$ cat src/rtl/uvmt_cv32e40s_obi_phase_counter_if.sv
// OBI bus signals observed by the phase counter.
// The monitor modport gives the counter a read-only view of the bus.
interface uvmt_cv32e40s_obi_phase_counter_if #(
  parameter int ADDR_W = 32
);
  logic              req;
  logic              gnt;
  logic [ADDR_W-1:0] addr;
  logic              rvalid;

  modport master  (output req, addr, input  gnt, rvalid);
  modport slave   (input  req, addr, output gnt, rvalid);
  modport monitor (input  req, gnt, addr, rvalid);
endinterface

$ cat src/rtl/uvmt_cv32e40s_obi_phase_counter.sv
// Passive OBI monitor: counts address/response phases, tracks outstanding, flags protocol violations.
// Define OBI_PHASE_CNT_STALL_MON_EN to build the response-stall counters.
module uvmt_cv32e40s_obi_phase_counter #(
  parameter int ADDR_W          = 32,
  parameter int MAX_OUTSTANDING = 2,
  parameter int OUTST_W         = 2
) (
  input  logic                                     clk_i,
  input  logic                                     rst_ni,
  uvmt_cv32e40s_obi_phase_counter_if.monitor       obi,
  output logic [31:0]                              addr_ph_cnt_o,
  output logic [31:0]                              rsp_ph_cnt_o,
  output logic [OUTST_W-1:0]                       outstanding_o,
  output logic [1:0]                               state_o,
  output logic                                     protocol_err_o,
  output logic [7:0]                               rsp_stall_cnt_o,
  output logic [7:0]                               max_rsp_stall_o
);

  typedef enum logic [1:0] {IDLE = 2'd0, WAIT_GNT = 2'd1, WAIT_RSP = 2'd2} state_e;

  localparam logic [OUTST_W-1:0] MAX_O = OUTST_W'(MAX_OUTSTANDING);

  state_e             state_q, state_d;
  logic [OUTST_W-1:0] outst_d;
  logic [ADDR_W-1:0]  addr_q;
  logic               hs, rv, err_d;

  assign hs      = obi.req & obi.gnt;
  assign rv      = obi.rvalid;
  assign state_o = state_q;

  always_comb begin
    outst_d = outstanding_o;
    err_d   = 1'b0;
    state_d = IDLE;
    // Saturate at both ends; a simultaneous grant and response cancel out
    if (hs && !rv && outstanding_o != MAX_O)      outst_d = outstanding_o + OUTST_W'(1);
    else if (rv && !hs && outstanding_o != '0)    outst_d = outstanding_o - OUTST_W'(1);

    if (rv && outstanding_o == '0)                err_d = 1'b1;
    if (hs && !rv && outstanding_o == MAX_O)      err_d = 1'b1;
    if (state_q == WAIT_GNT && (!obi.req || obi.addr != addr_q)) err_d = 1'b1;

    // A pending ungranted request dominates any outstanding responses
    if (obi.req && !obi.gnt)   state_d = WAIT_GNT;
    else if (outst_d != '0)    state_d = WAIT_RSP;
  end

  always_ff @(posedge clk_i or negedge rst_ni) begin
    if (!rst_ni) begin
      state_q        <= IDLE;
      addr_ph_cnt_o  <= '0;
      rsp_ph_cnt_o   <= '0;
      outstanding_o  <= '0;
      protocol_err_o <= 1'b0;
      addr_q         <= '0;
    end else begin
      state_q        <= state_d;
      outstanding_o  <= outst_d;
      protocol_err_o <= protocol_err_o | err_d;
      if (hs) addr_ph_cnt_o <= addr_ph_cnt_o + 32'd1;
      if (rv) rsp_ph_cnt_o  <= rsp_ph_cnt_o + 32'd1;
      // Address is captured on entry to WAIT_GNT and must hold until the grant
      if (obi.req && !obi.gnt && state_q != WAIT_GNT) addr_q <= obi.addr;
    end
  end

`ifdef OBI_PHASE_CNT_STALL_MON_EN
  always_ff @(posedge clk_i or negedge rst_ni) begin
    if (!rst_ni) begin
      rsp_stall_cnt_o <= '0;
      max_rsp_stall_o <= '0;
    end else begin
      if (rv)                                                   rsp_stall_cnt_o <= '0;
      else if (outstanding_o != '0 && rsp_stall_cnt_o != 8'hFF) rsp_stall_cnt_o <= rsp_stall_cnt_o + 8'd1;
      if (rsp_stall_cnt_o > max_rsp_stall_o)                    max_rsp_stall_o <= rsp_stall_cnt_o;
    end
  end
`else
  assign rsp_stall_cnt_o = '0;
  assign max_rsp_stall_o = '0;
`endif

endmodule

$ cat src/flat_wrapper.sv
// flat-port wrapper written by rule: the top's interface ports become plain ports
module uvmt_cv32e40s_obi_phase_counter_flat 
#(
  parameter int ADDR_W          = 32,
  parameter int MAX_OUTSTANDING = 2,
  parameter int OUTST_W         = 2
)
  (clk_i, rst_ni, addr_ph_cnt_o, rsp_ph_cnt_o, outstanding_o, state_o, protocol_err_o, rsp_stall_cnt_o, max_rsp_stall_o, obi_req, obi_gnt, obi_addr, obi_rvalid);
  uvmt_cv32e40s_obi_phase_counter_if #(.ADDR_W(ADDR_W)) obi_i ();
  input  logic clk_i;
  input  logic rst_ni;
  output logic [31:0] addr_ph_cnt_o;
  output logic [31:0] rsp_ph_cnt_o;
  output logic [OUTST_W-1:0] outstanding_o;
  output logic [1:0] state_o;
  output logic protocol_err_o;
  output logic [7:0] rsp_stall_cnt_o;
  output logic [7:0] max_rsp_stall_o;
  input wire logic [$bits(obi_i.req)-1:0] obi_req;
  input wire logic [$bits(obi_i.gnt)-1:0] obi_gnt;
  input wire logic [$bits(obi_i.addr)-1:0] obi_addr;
  input wire logic [$bits(obi_i.rvalid)-1:0] obi_rvalid;
  assign obi_i.req = obi_req;
  assign obi_i.gnt = obi_gnt;
  assign obi_i.addr = obi_addr;
  assign obi_i.rvalid = obi_rvalid;
  uvmt_cv32e40s_obi_phase_counter #(.ADDR_W(ADDR_W), .MAX_OUTSTANDING(MAX_OUTSTANDING), .OUTST_W(OUTST_W)) u_core (.clk_i(clk_i), .rst_ni(rst_ni), .obi(obi_i), .addr_ph_cnt_o(addr_ph_cnt_o), .rsp_ph_cnt_o(rsp_ph_cnt_o), .outstanding_o(outstanding_o), .state_o(state_o), .protocol_err_o(protocol_err_o), .rsp_stall_cnt_o(rsp_stall_cnt_o), .max_rsp_stall_o(max_rsp_stall_o));
endmodule
$ cat config.mk
export PLATFORM = ihp-sg13g2
export DESIGN_NAME = uvmt_cv32e40s_obi_phase_counter_flat
export DESIGN_NICKNAME = d
export VERILOG_FILES = /design/src/rtl/uvmt_cv32e40s_obi_phase_counter_if.sv /design/src/rtl/uvmt_cv32e40s_obi_phase_counter.sv /design/src/flat_wrapper.sv
export SDC_FILE = /design/constraint.sdc
export NUM_CORES = 1
export LEC_CHECK = 0
export ABC_AREA = 0
export BUFFER_PORTS_ARGS = -buffer_cell sg13g2_buf_2
export CORE_MARGIN = 35
export CORE_UTILIZATION = 54
export DETAILED_ROUTE_END_ITERATION = 12
export GPL_TIMING_DRIVEN = 0
export MAX_ROUTING_LAYER = Metal4
export PLACE_DENSITY = 0.82
export SLEW_MARGIN = 5
export SYNTH_ARGS = -nofsm -noshare
export SYNTH_HDL_FRONTEND = slang
export SYNTH_SLANG_ARGS = --single-unit
export TNS_END_PERCENT = 50
$ cat constraint.sdc
create_clock -name clk_i -period 1.79 [get_ports clk_i]
set_input_delay 0.0895 -clock clk_i [delete_from_list [all_inputs] [get_ports clk_i]]
set_output_delay 0.0895 -clock clk_i [all_outputs]
set_load 0.02 [all_outputs]
==> run summary, run 1 <==
fin util -> 70.7%
share of cells above drive strength 1 -> 21.8%
largest family of logic cells by synthesized area -> XOR/XNOR gates
Max Slew Vio Count -> 0
Yosys reg bits -> 101
drt pass-1 iters -> 7
post-synthesis xor/xnor area fraction -> 16.7%
die area -> 37800 sq um
Hold Fails Final Rpt -> 0
top cells by area, synth -> dfrbpq_1 (59%), xor2_1 (9.0%), xnor2_1 (7.6%)
DRT iter0 DRCs -> 176
Port-buffer cells -> 105
Metal4 Routed Length -> 162 um
Via Count -> 3376
Slew @ Worst Pin -> 0.277 ns
Synth Cell Area -> 8360 sq um
CTS Root Cell -> buf_4
simple-gate share of the synthesized area -> 13.1%
GPL Wtd Cong -> 0.694
Distinct cells, synth -> 29
WL Metal3 -> 7860 um
failing checks -> max-fanout violations
CORE AREA -> 15000 sq um
clk_skew -> 0.00326 ns
depth of the most critical reg-to-reg path -> 8
reg-to-reg startpoint -> u_core.addr_ph_cnt_o[1]
Reg2Reg Setup Slack -> 0.23 ns
Layout Cells excl Fill -> 595
final WL -> 18700 um
final worst path period share -> 88.3%
Antenna Nets Post-Route -> 0
Syn Area/Cell -> 21.7 sq um
RSZ-0062 raised after global routing -> false
post-synthesis mux area share -> 6.95%
compound-gate portion of the synthesized area -> 0.825%
global route overflow -> 0
dpl hpwl -> 14100 um
Crit Path Category -> in2reg
TNS Setup -> 0 ns
post-cts sizing count -> 0
LEAKAGE -> 354 nW
crit path to -> u_core.addr_ph_cnt_o[29]
DP Worst Slack -> 0.0961 ns
Synth top area share -> 59.2%
wire length on Metal2 -> 10600 um
Hold WC Path Type -> in2async
Worst-Skew Late Latency -> 0.33 ns
diodes inserted -> 0
clock sink total -> 101
fmax -> 632 MHz
first-pass GRT wire length -> 27500 um
vias in the first global route -> 3538
Worst R2R End -> u_core.addr_ph_cnt_o[29]
Net Sw Power -> 0.00107 W
commonest non-fill, non-tap cells in the layout -> buf_2 (107), dfrbpq_1 (101), xor2_1 (52)
Tap Cells -> 0
Global Route Usage Sum -> 8.91%
Die Y -> 194 um
commonest non-fill, non-tap cell in the layout -> buf_2
Avg WL per Cell -> 31.4 um
post-synthesis sequential area ratio -> 59.2%
Hold WS -> 0.103 ns
max cap viols -> 0
status -> finished, violations left
# IOs -> 122
max_slew headroom -> 88.9%
Starting Density -> 55.6%
Worst setup EP type -> flip-flop
cts bufs inserted -> 17
Clk pwr share -> 22.8%
Switching Share -> 19.4%
Final Critical Period -> 1.58 ns
Max H-tree Level -> 4
Pwr per Cell Area -> 518 nW/um^2
Warnings, synthesis -> 1
final setup margin -> 0.209 ns
Crit. Startpoint -> obi_req
Comb pwr share -> 12.8%
Peak supply drop -> 14200 uV
max-fanout violation count -> 1
vias per cell -> 5.67
Net count, final -> 623
crit path DAT -> 1.79 ns
Yosys top cell by area -> dfrbpq_1
Syn Inst Count -> 386
clk slew on worst S/H paths -> 0.04 ns
worst path required time -> 2.00 ns
# rows -> 32
Post-route DRC -> 0
chip width -> 194 um
Worst Setup Start Kind -> primary input
Flop pwr share -> 64.5%
P&R area growth vs syn -> 27.2%
CTS tree -> built
largest net degree at the start of global routing -> 17
P_int -> 0.00444 W
setup violators final -> 0
Worst Path Max Fanout -> 8
initial antenna violation count -> 0
CTS Buffer Depth -> 2
placed cell count -> 528
[critical path, stage by stage]
cell	delay [ns]
dlygate4sd3_1	0.34
buf_2	0.12
nand4_1	0.13
buf_2	0.12
nor3_2	0.23
nand4_1	0.20
buf_4	0.13
buf_1	0.15
nor3_1	0.15
xor2_1	0.13
[synthesized netlist by cell type (all sizes together)]
cell type and n:
nand2b 2, o21ai 2, nor3 12, xor2 52, buf 24, and4 8, and2 3, xnor2 44
nor2 11, and3 4, inv 12, nor2b 3, or3 1, tielo 1, a22oi 1, a21o 1
or2 1, nand4 13, a21oi 3, mux2 32, nand3 19, nor4 10, dfrbpq 101, nand2 26
[repair_timing]
action / 4_1_cts / 5_1_grt
endpoints found under the setup margin: 0 / 3
setup buffers: 0 / 4
hold buffers: 35 / 0
endpoints found under the hold margin: 35 / 0
[logic make-up after synthesis]
kind of cell | after synthesis
xor gates and xnor gates | 96
AOI/OAI and AO/OA | 7
and+or+nand+nor | 113
muxes | 32
DFF | 101
other | 1
buffers and inverters | 36
[power groups by stage]
stage	clock [W]	combinational [W]	sequential, W
4_1_cts	0.00128	0.000695	0.00355
3_5_place_dp	0	0.000647	0.00358
3_3_place_gp	0	0.000614	0.00357
5_1_grt	0.00135	0.000761	0.00357
6_report	0.00125	0.000702	0.00355
2_1_floorplan	0	0.000296	0.00363
[worst min-delay path by stage]
stage                             start                        to  slack (ns)  depth (start not counted)
5_1_grt                          rst_ni    u_core.rsp_ph_cnt_o[8]        0.09                          2
4_1_cts                          rst_ni    u_core.rsp_ph_cnt_o[8]        0.07                          2
3_5_place_dp    u_core.rsp_ph_cnt_o[31]   u_core.rsp_ph_cnt_o[31]        0.28                          1
6_report                         rst_ni    u_core.rsp_ph_cnt_o[8]        0.10                          2
2_1_floorplan                   obi_gnt         u_core.state_o[0]        0.16                          1
3_3_place_gp   u_core.addr_ph_cnt_o[31]  u_core.addr_ph_cnt_o[31]        0.27                          1
[state kept, by name, indices dropped and copies added (netlist names)]
signal and cells:
u_core.addr_ph_cnt_o 32, u_core.protocol_err_o 1, u_core.rsp_ph_cnt_o 32, u_core.outstanding_o 2, u_core.addr_q 32, u_core.state_o 2
[per-stage QoR]
stage | cell area [sq um] | power [W]
2_1_floorplan | 8470 | 0.00393
3_3_place_gp | 9420 | 0.00419
3_5_place_dp | 9580 | 0.00423
4_1_cts | 10600 | 0.00552
5_1_grt | 10600 | 0.00569
6_report | 10600 | 0.00551
[layout make-up]
type	instances	area, sq um
Fill cell	657	4410
Multi-Input combinational cell	248	3140
Tie cell	16	116
Sequential cell	101	4950
Timing Repair Buffer	166	1710
Clock buffer	17	392
Clock inverter	11	59.9
Buffer	24	200
Inverter	12	65.3
[routing by layer]
layer | share of wire, % | track usage (%)
Metal5 | 0 | -
Metal3 | 42 | 9.72
Metal4 | 0.87 | 0
Metal2 | 57 | 16.8
Power figures use the tool's default switching activity.
==> inputs of run 2 (changes only) <==
--- a/config.mk
+++ b/config.mk
@@ -8,11 +8,12 @@
 export ABC_AREA = 0
 export BUFFER_PORTS_ARGS = -buffer_cell sg13g2_buf_2
 export CORE_MARGIN = 35
-export CORE_UTILIZATION = 54
+export CORE_UTILIZATION = 55
+export CTS_BUF_LIST = sg13g2_buf_2 sg13g2_buf_4 sg13g2_buf_8
 export DETAILED_ROUTE_END_ITERATION = 12
 export GPL_TIMING_DRIVEN = 0
 export MAX_ROUTING_LAYER = Metal4
-export PLACE_DENSITY = 0.82
+export PLACE_DENSITY = 0.83
 export SLEW_MARGIN = 5
 export SYNTH_ARGS = -nofsm -noshare
 export SYNTH_HDL_FRONTEND = slang
==> run 2 against run 1 <==
The flow still finishes with violations (max-fanout violations); hold slack got worse by 0.076 ns; critical path type is now reg2reg; cell count decreased by 0.17%; global-route usage increased by 0.26 points.
==> run summary, run 2 (synthesized netlist as in run 1, its figures left out) <==
Pwr per Cell Area -> 519 nW/um^2 (was 518 nW/um^2)
Max Slew Vio Count -> 0 (unchanged)
commonest non-fill, non-tap cells in the layout -> buf_2 (106), dfrbpq_1 (101), xor2_1 (52) (was buf_2 (107), dfrbpq_1 (101), xor2_1 (52))
WL Metal3 -> 7970 um (was 7860 um)
Port-buffer cells -> 105 (unchanged)
Switching Share -> 19.6% (was 19.4%)
Worst setup EP type -> flip-flop (unchanged)
CORE AREA -> 14400 sq um (was 15000 sq um)
max_slew headroom -> 88.4% (was 88.9%)
Layout Cells excl Fill -> 594 (was 595)
Comb pwr share -> 12.9% (was 12.8%)
clock sink total -> 101 (unchanged)
Global Route Usage Sum -> 9.16% (was 8.91%)
Starting Density -> 58.0% (was 55.6%)
dpl cell area -> 9580 sq um (unchanged)
P_int -> 0.00444 W (about the same)
CTS tree -> built (unchanged)
crit path DAT -> 1.89 ns (was 1.79 ns)
Reg2Reg Setup Slack -> 0.10 ns (was 0.23 ns)
top flop regs -> u_core.addr_ph_cnt_o: 32 flops, u_core.addr_q: 32 flops, u_core.rsp_ph_cnt_o: 32 flops (unchanged)
global route overflow -> 0 (unchanged)
# IOs -> 122 (unchanged)
Die Y -> 193 um (was 194 um)
Crit. Startpoint -> u_core.addr_ph_cnt_o[0] (was obi_req)
share of cells above drive strength 1 -> 21.9% (was 21.8%)
chip width -> 193 um (was 194 um)
final worst path period share -> 94.2% (was 88.3%)
vias per cell -> 5.81 (was 5.67)
crit-path max cell delay -> 0.23 ns (was 0.34 ns)
LEAKAGE -> 325 nW (was 354 nW)
Final Critical Period -> 1.69 ns (was 1.58 ns)
Hold WS -> 0.0266 ns (was 0.103 ns)
Net Sw Power -> 0.00108 W (was 0.00107 W)
max-fanout violation count -> 1 (unchanged)
commonest non-fill, non-tap cell in the layout -> buf_2 (unchanged)
vias in the first global route -> 3632 (was 3538)
DRT iter0 DRCs -> 150 (was 176)
Crit Path Category -> reg2reg (was in2reg)
Hold WC Path Type -> in2reg (was in2async)
Crit-path slowest cell -> dfrbpq_1 (was dlygate4sd3_1)
worst path required time -> 2.00 ns (about the same)
Hold Fails Final Rpt -> 0 (unchanged)
drt pass-1 iters -> 4 (was 7)
Avg WL per Cell -> 31.9 um (was 31.4 um)
clk slew on worst S/H paths -> 0.04 ns (about the same)
Via Count -> 3454 (was 3376)
fmax -> 593 MHz (was 632 MHz)
max cap viols -> 0 (unchanged)
Post-route DRC -> 0 (unchanged)
RSZ-0062 raised after global routing -> false (unchanged)
post-cts sizing count -> 0 (unchanged)
Worst-Skew Late Latency -> 0.33 ns (about the same)
failing checks -> max-fanout violations (unchanged)
CP cell instances -> nand4_1 > buf_4 > nor3_2 > nand4_1 > buf_4 > buf_1 > nor3_1 > xor2_1 (was dlygate4sd3_1 > buf_2 > nand4_1 > buf_2 > nor3_2 > nand4_1 > buf_4 > buf_1 > nor3_1 > xor2_1)
CTS Root Cell -> buf_4 (unchanged)
Worst R2R End -> u_core.addr_ph_cnt_o[30] (was u_core.addr_ph_cnt_o[29])
Flop pwr share -> 64.4% (was 64.5%)
post-route cell area -> 10600 sq um (about the same)
placed cell count -> 528 (unchanged)
dpl hpwl -> 14100 um (about the same)
status -> finished, violations left (unchanged)
P&R area growth vs syn -> 27.2% (about the same)
# rows -> 31 (was 32)
Worst Setup Start Kind -> flip-flop (was primary input)
setup violators final -> 0 (unchanged)
Worst Path Max Fanout -> 8 (unchanged)
Metal4 Routed Length -> 377 um (was 162 um)
TNS Setup -> 0 ns (unchanged)
final WL -> 18900 um (was 18700 um)
depth of the most critical reg-to-reg path -> 8 (unchanged)
largest net degree at the start of global routing -> 17 (unchanged)
Net count, final -> 622 (was 623)
diodes inserted -> 0 (unchanged)
Clk pwr share -> 22.7% (was 22.8%)
clk_skew -> 0.00448 ns (was 0.00326 ns)
wire length on Metal2 -> 10600 um (about the same)
GPL Wtd Cong -> 0.695 (was 0.694)
Antenna Nets Post-Route -> 0 (unchanged)
Tap Cells -> 0 (unchanged)
initial antenna violation count -> 0 (unchanged)
Slew @ Worst Pin -> 0.291 ns (was 0.277 ns)
cts bufs inserted -> 17 (unchanged)
first-pass GRT wire length -> 27600 um (was 27500 um)
die area -> 37400 sq um (was 37800 sq um)
Peak supply drop -> 5450 uV (was 14200 uV)
Max H-tree Level -> 4 (unchanged)
reg-to-reg startpoint -> u_core.addr_ph_cnt_o[0] (was u_core.addr_ph_cnt_o[1])
crit path to -> u_core.addr_ph_cnt_o[30] (was u_core.addr_ph_cnt_o[29])
CTS Buffer Depth -> 2 (unchanged)
hold path depth -> 3
==> run 2: cell count changes in the layout (fill, tap and decap cells not counted), sizes merged <==
cell / before / now
buf: 172 / 171
==> run 2: layer usage <==
| metal | track usage, % | up-vias | part of all wire, % |
|---|---|---|---|
| Metal3 | 9.82 | 71 | 42 |
| Metal2 | 17.5 | 1622 | 56 |
| Metal1 | - | 1761 | - |
| Metal5 | - | - | 0 |
| Metal4 | 0.0236 | 0 | 2.0 |
==> run 2: cell type report <==
cell class                      count  area [sq um]
Sequential cell                   101          4950
Clock inverter                     11          59.9
Multi-Input combinational cell    248          3140
Fill cell                         565          3770
Clock buffer                       17           392
Timing Repair Buffer              165          1710
Inverter                           12          65.3
Tie cell                           16           116
Buffer                             24           200
==> run 2: metrics by stage <==
step	util [%]	power (W)	worst slack (ns)
3_5_place_dp	66.5	0.00423	0.0218
3_3_place_gp	65.4	0.00419	0.227
5_1_grt	73.8	0.00570	0.0114
2_1_floorplan	-	0.00393	0.362
6_report	73.8	0.00552	0.103
4_1_cts	73.6	0.00552	0.0100
==> run 2: worst min path at each step <==
| stage | to | slack (ns) | start |
|---|---|---|---|
| 4_1_cts | u_core.rsp_ph_cnt_o[0] | 0.02 | obi_rvalid |
| 3_3_place_gp | u_core.addr_ph_cnt_o[31] | 0.27 | u_core.addr_ph_cnt_o[31] |
| 2_1_floorplan | u_core.state_o[0] | 0.16 | obi_gnt |
| 3_5_place_dp | u_core.rsp_ph_cnt_o[31] | 0.28 | u_core.rsp_ph_cnt_o[31] |
| 5_1_grt | u_core.rsp_ph_cnt_o[0] | 0.02 | obi_rvalid |
| 6_report | u_core.rsp_ph_cnt_o[0] | 0.03 | obi_rvalid |
==> run 2: power by group through the flow <==
stage / clock [W] / sequential [W] / combinational, W
floorplan: 0 / 0.00363 / 0.000296
global placement: 0 / 0.00357 / 0.000614
CTS: 0.00127 / 0.00355 / 0.000696
detailed placement: 0 / 0.00358 / 0.000648
global route: 0.00136 / 0.00357 / 0.000765
finish: 0.00125 / 0.00355 / 0.000712
==> run 2: worst max-delay path, delay by kind of cell, from the launching register on <==
kind	cells	cell delay, ns
flip-flops	1	0.23
buffers and inverters	3	0.41
XOR/XNOR	1	0.14
AND/OR/NAND/NOR	4	0.79
==> run 2: repair_timing <==
action | CTS | global route
hold endpoints to repair | 34 | 0
hold buffers | 35 | 0
setup buffers | 0 | 3
setup endpoints to repair | 0 | 6
==> inputs of run 3 (changes only) <==
--- a/config.mk
+++ b/config.mk
@@ -14,6 +14,7 @@
 export GPL_TIMING_DRIVEN = 0
 export MAX_ROUTING_LAYER = Metal4
 export PLACE_DENSITY = 0.83
+export RECOVER_POWER = 100
 export SLEW_MARGIN = 5
 export SYNTH_ARGS = -nofsm -noshare
 export SYNTH_HDL_FRONTEND = slang
==> run 3 against run 2 <==
The run still ends with max-fanout violations unresolved; hold slack hardly changed; final area barely moved; clock skew about the same; non-clock buffer count unchanged; clock power barely moved; routed wire length down 0.11%; sequential share of layout area hardly changed; largest cell class unchanged; highest routed layer unchanged.
==> run summary, run 3 (synthesized netlist as in run 1, its figures left out) <==
status -> finished, violations left (unchanged)
failing checks -> max-fanout violations (unchanged)
chip width -> 193 um (unchanged)
clk_skew -> 0.00485 ns (was 0.00448 ns)
setup violators final -> 0 (unchanged)
max_slew headroom -> 88.4% (unchanged)
Max Slew Vio Count -> 0 (unchanged)
Max H-tree Level -> 4 (unchanged)
Pwr per Cell Area -> 519 nW/um^2 (about the same)
wire length on Metal2 -> 10600 um (about the same)
Die Y -> 193 um (unchanged)
Post-route DRC -> 0 (unchanged)
Metal4 Routed Length -> 380 um (was 377 um)
Slew @ Worst Pin -> 0.291 ns (unchanged)
Port-buffer cells -> 105 (unchanged)
# IOs -> 122 (unchanged)
DRT iter0 DRCs -> 140 (was 150)
fmax -> 586 MHz (was 593 MHz)
share of cells above drive strength 1 -> 21.0% (was 21.9%)
CTS Root Cell -> buf_4 (unchanged)
CORE AREA -> 14400 sq um (unchanged)
Final Critical Period -> 1.71 ns (was 1.69 ns)
clk slew on worst S/H paths -> 0.04 ns (about the same)
clock sink total -> 101 (unchanged)
Hold Fails Final Rpt -> 0 (unchanged)
max cap viols -> 0 (unchanged)
commonest non-fill, non-tap cells in the layout -> buf_2 (101), dfrbpq_1 (101), xor2_1 (52) (was buf_2 (106), dfrbpq_1 (101), xor2_1 (52))
final worst path period share -> 95.3% (was 94.2%)
worst path required time -> 2.00 ns (about the same)
Crit Path Category -> in2reg (was reg2reg)
die area -> 37400 sq um (unchanged)
Tap Cells -> 0 (unchanged)
TNS Setup -> 0 ns (unchanged)
dpl hpwl -> 14100 um (unchanged)
# rows -> 31 (unchanged)
Worst setup EP type -> flip-flop (unchanged)
Worst-Skew Late Latency -> 0.33 ns (about the same)
Global Route Usage Sum -> 9.16% (unchanged)
diodes inserted -> 0 (unchanged)
vias per cell -> 5.79 (was 5.81)
drt pass-1 iters -> 4 (unchanged)
Avg WL per Cell -> 31.8 um (was 31.9 um)
Hold WC Path Type -> in2reg (unchanged)
max-fanout violation count -> 1 (unchanged)
WL Metal3 -> 7960 um (was 7970 um)
Hold WS -> 0.0266 ns (about the same)
crit path DAT -> 1.91 ns (was 1.89 ns)
first-pass GRT wire length -> 27600 um (unchanged)
vias in the first global route -> 3632 (unchanged)
Antenna Nets Post-Route -> 0 (unchanged)
Starting Density -> 58.0% (unchanged)
P&R area growth vs syn -> 27.1% (was 27.2%)
initial antenna violation count -> 0 (unchanged)
Peak supply drop -> 5450 uV (about the same)
LEAKAGE -> 325 nW (about the same)
cts bufs inserted -> 17 (unchanged)
Worst Setup Start Kind -> primary input (was flip-flop)
Net count, final -> 622 (unchanged)
GPL Wtd Cong -> 0.695 (unchanged)
top flop regs -> u_core.addr_ph_cnt_o: 32 flops, u_core.addr_q: 32 flops, u_core.rsp_ph_cnt_o: 32 flops (unchanged)
final WL -> 18900 um (about the same)
Via Count -> 3442 (was 3454)
CTS Buffer Depth -> 2 (unchanged)
Worst Path Max Fanout -> 8 (unchanged)
global route overflow -> 0 (unchanged)
CTS tree -> built (unchanged)
largest net degree at the start of global routing -> 17 (unchanged)
run 3: worst paths after layout:
check | start | to | slack [ns] | cells after the start
min | obi_rvalid | u_core.rsp_ph_cnt_o[0] | 0.03 | 3
max reg2reg | u_core.addr_ph_cnt_o[0] | u_core.addr_ph_cnt_o[30] | 0.11 | 8
max | obi_req | u_core.addr_ph_cnt_o[30] | 0.08 | 10
max in group asynchronous | rst_ni | u_core.addr_q[13] | 0.81 | 5
min in group asynchronous | rst_ni | u_core.state_o[1] | 0.12 | 2
min reg2reg | u_core.rsp_ph_cnt_o[31] | u_core.rsp_ph_cnt_o[31] | 0.28 | 1
run 3: final cells by class:
| type | instances | area [sq um] |
|---|---|---|
| multi-input cells | 248 | 3140 |
| fillers | 567 | 3780 |
| plain buffers | 24 | 200 |
| clock inverters | 11 | 59.9 |
| repair buffers | 165 | 1700 |
| flip-flops and latches | 101 | 4950 |
| inverters | 12 | 65.3 |
| clock buffers | 17 | 392 |
| tie cells | 16 | 116 |
run 3: worst max-delay path, cell delays in order:
cell	delay (ns)
dlygate4sd3_1	0.36
buf_1	0.15
nand4_1	0.14
buf_4	0.12
nor3_2	0.22
nand4_1	0.23
buf_4	0.14
buf_1	0.15
nor3_1	0.17
xor2_1	0.14
run 3: per-stage QoR:
| stage | total power [W] | worst slack, ns | instances | area, sq um | utilization [%] |
|---|---|---|---|---|---|
| after floorplan | 0.00393 | 0.362 | 401 | 8470 | - |
| after global routing | 0.00570 | -0.0144 | 594 | 10600 | 73.8 |
| final | 0.00552 | 0.0847 | 594 | 10600 | 73.8 |
| after detailed placement | 0.00423 | 0.0218 | 528 | 9580 | 66.5 |
| after CTS | 0.00552 | 0.0100 | 591 | 10600 | 73.6 |
| after global placement | 0.00419 | 0.227 | 506 | 9420 | 65.4 |
run 3: timing repair:
action / CTS / global route
gates resized for setup: 0 / 0
hold endpoints to repair: 34 / 0
setup buffers: 0 / 3
hold buffers: 35 / 0
endpoints found under the setup margin: 0 / 6
run 3: power breakdown:
part           total (W)  switching, W  internal, W
logic           0.000710      0.000358     0.000352
registers        0.00355      0.000160      0.00339
clock network    0.00125      0.000560     0.000693
run 3: per-layer routing:
metal	track usage (%)	part of all wire [%]
Metal3	9.82	42
Metal5	-	0
Metal2	17.5	56
Metal4	0.0236	2.0
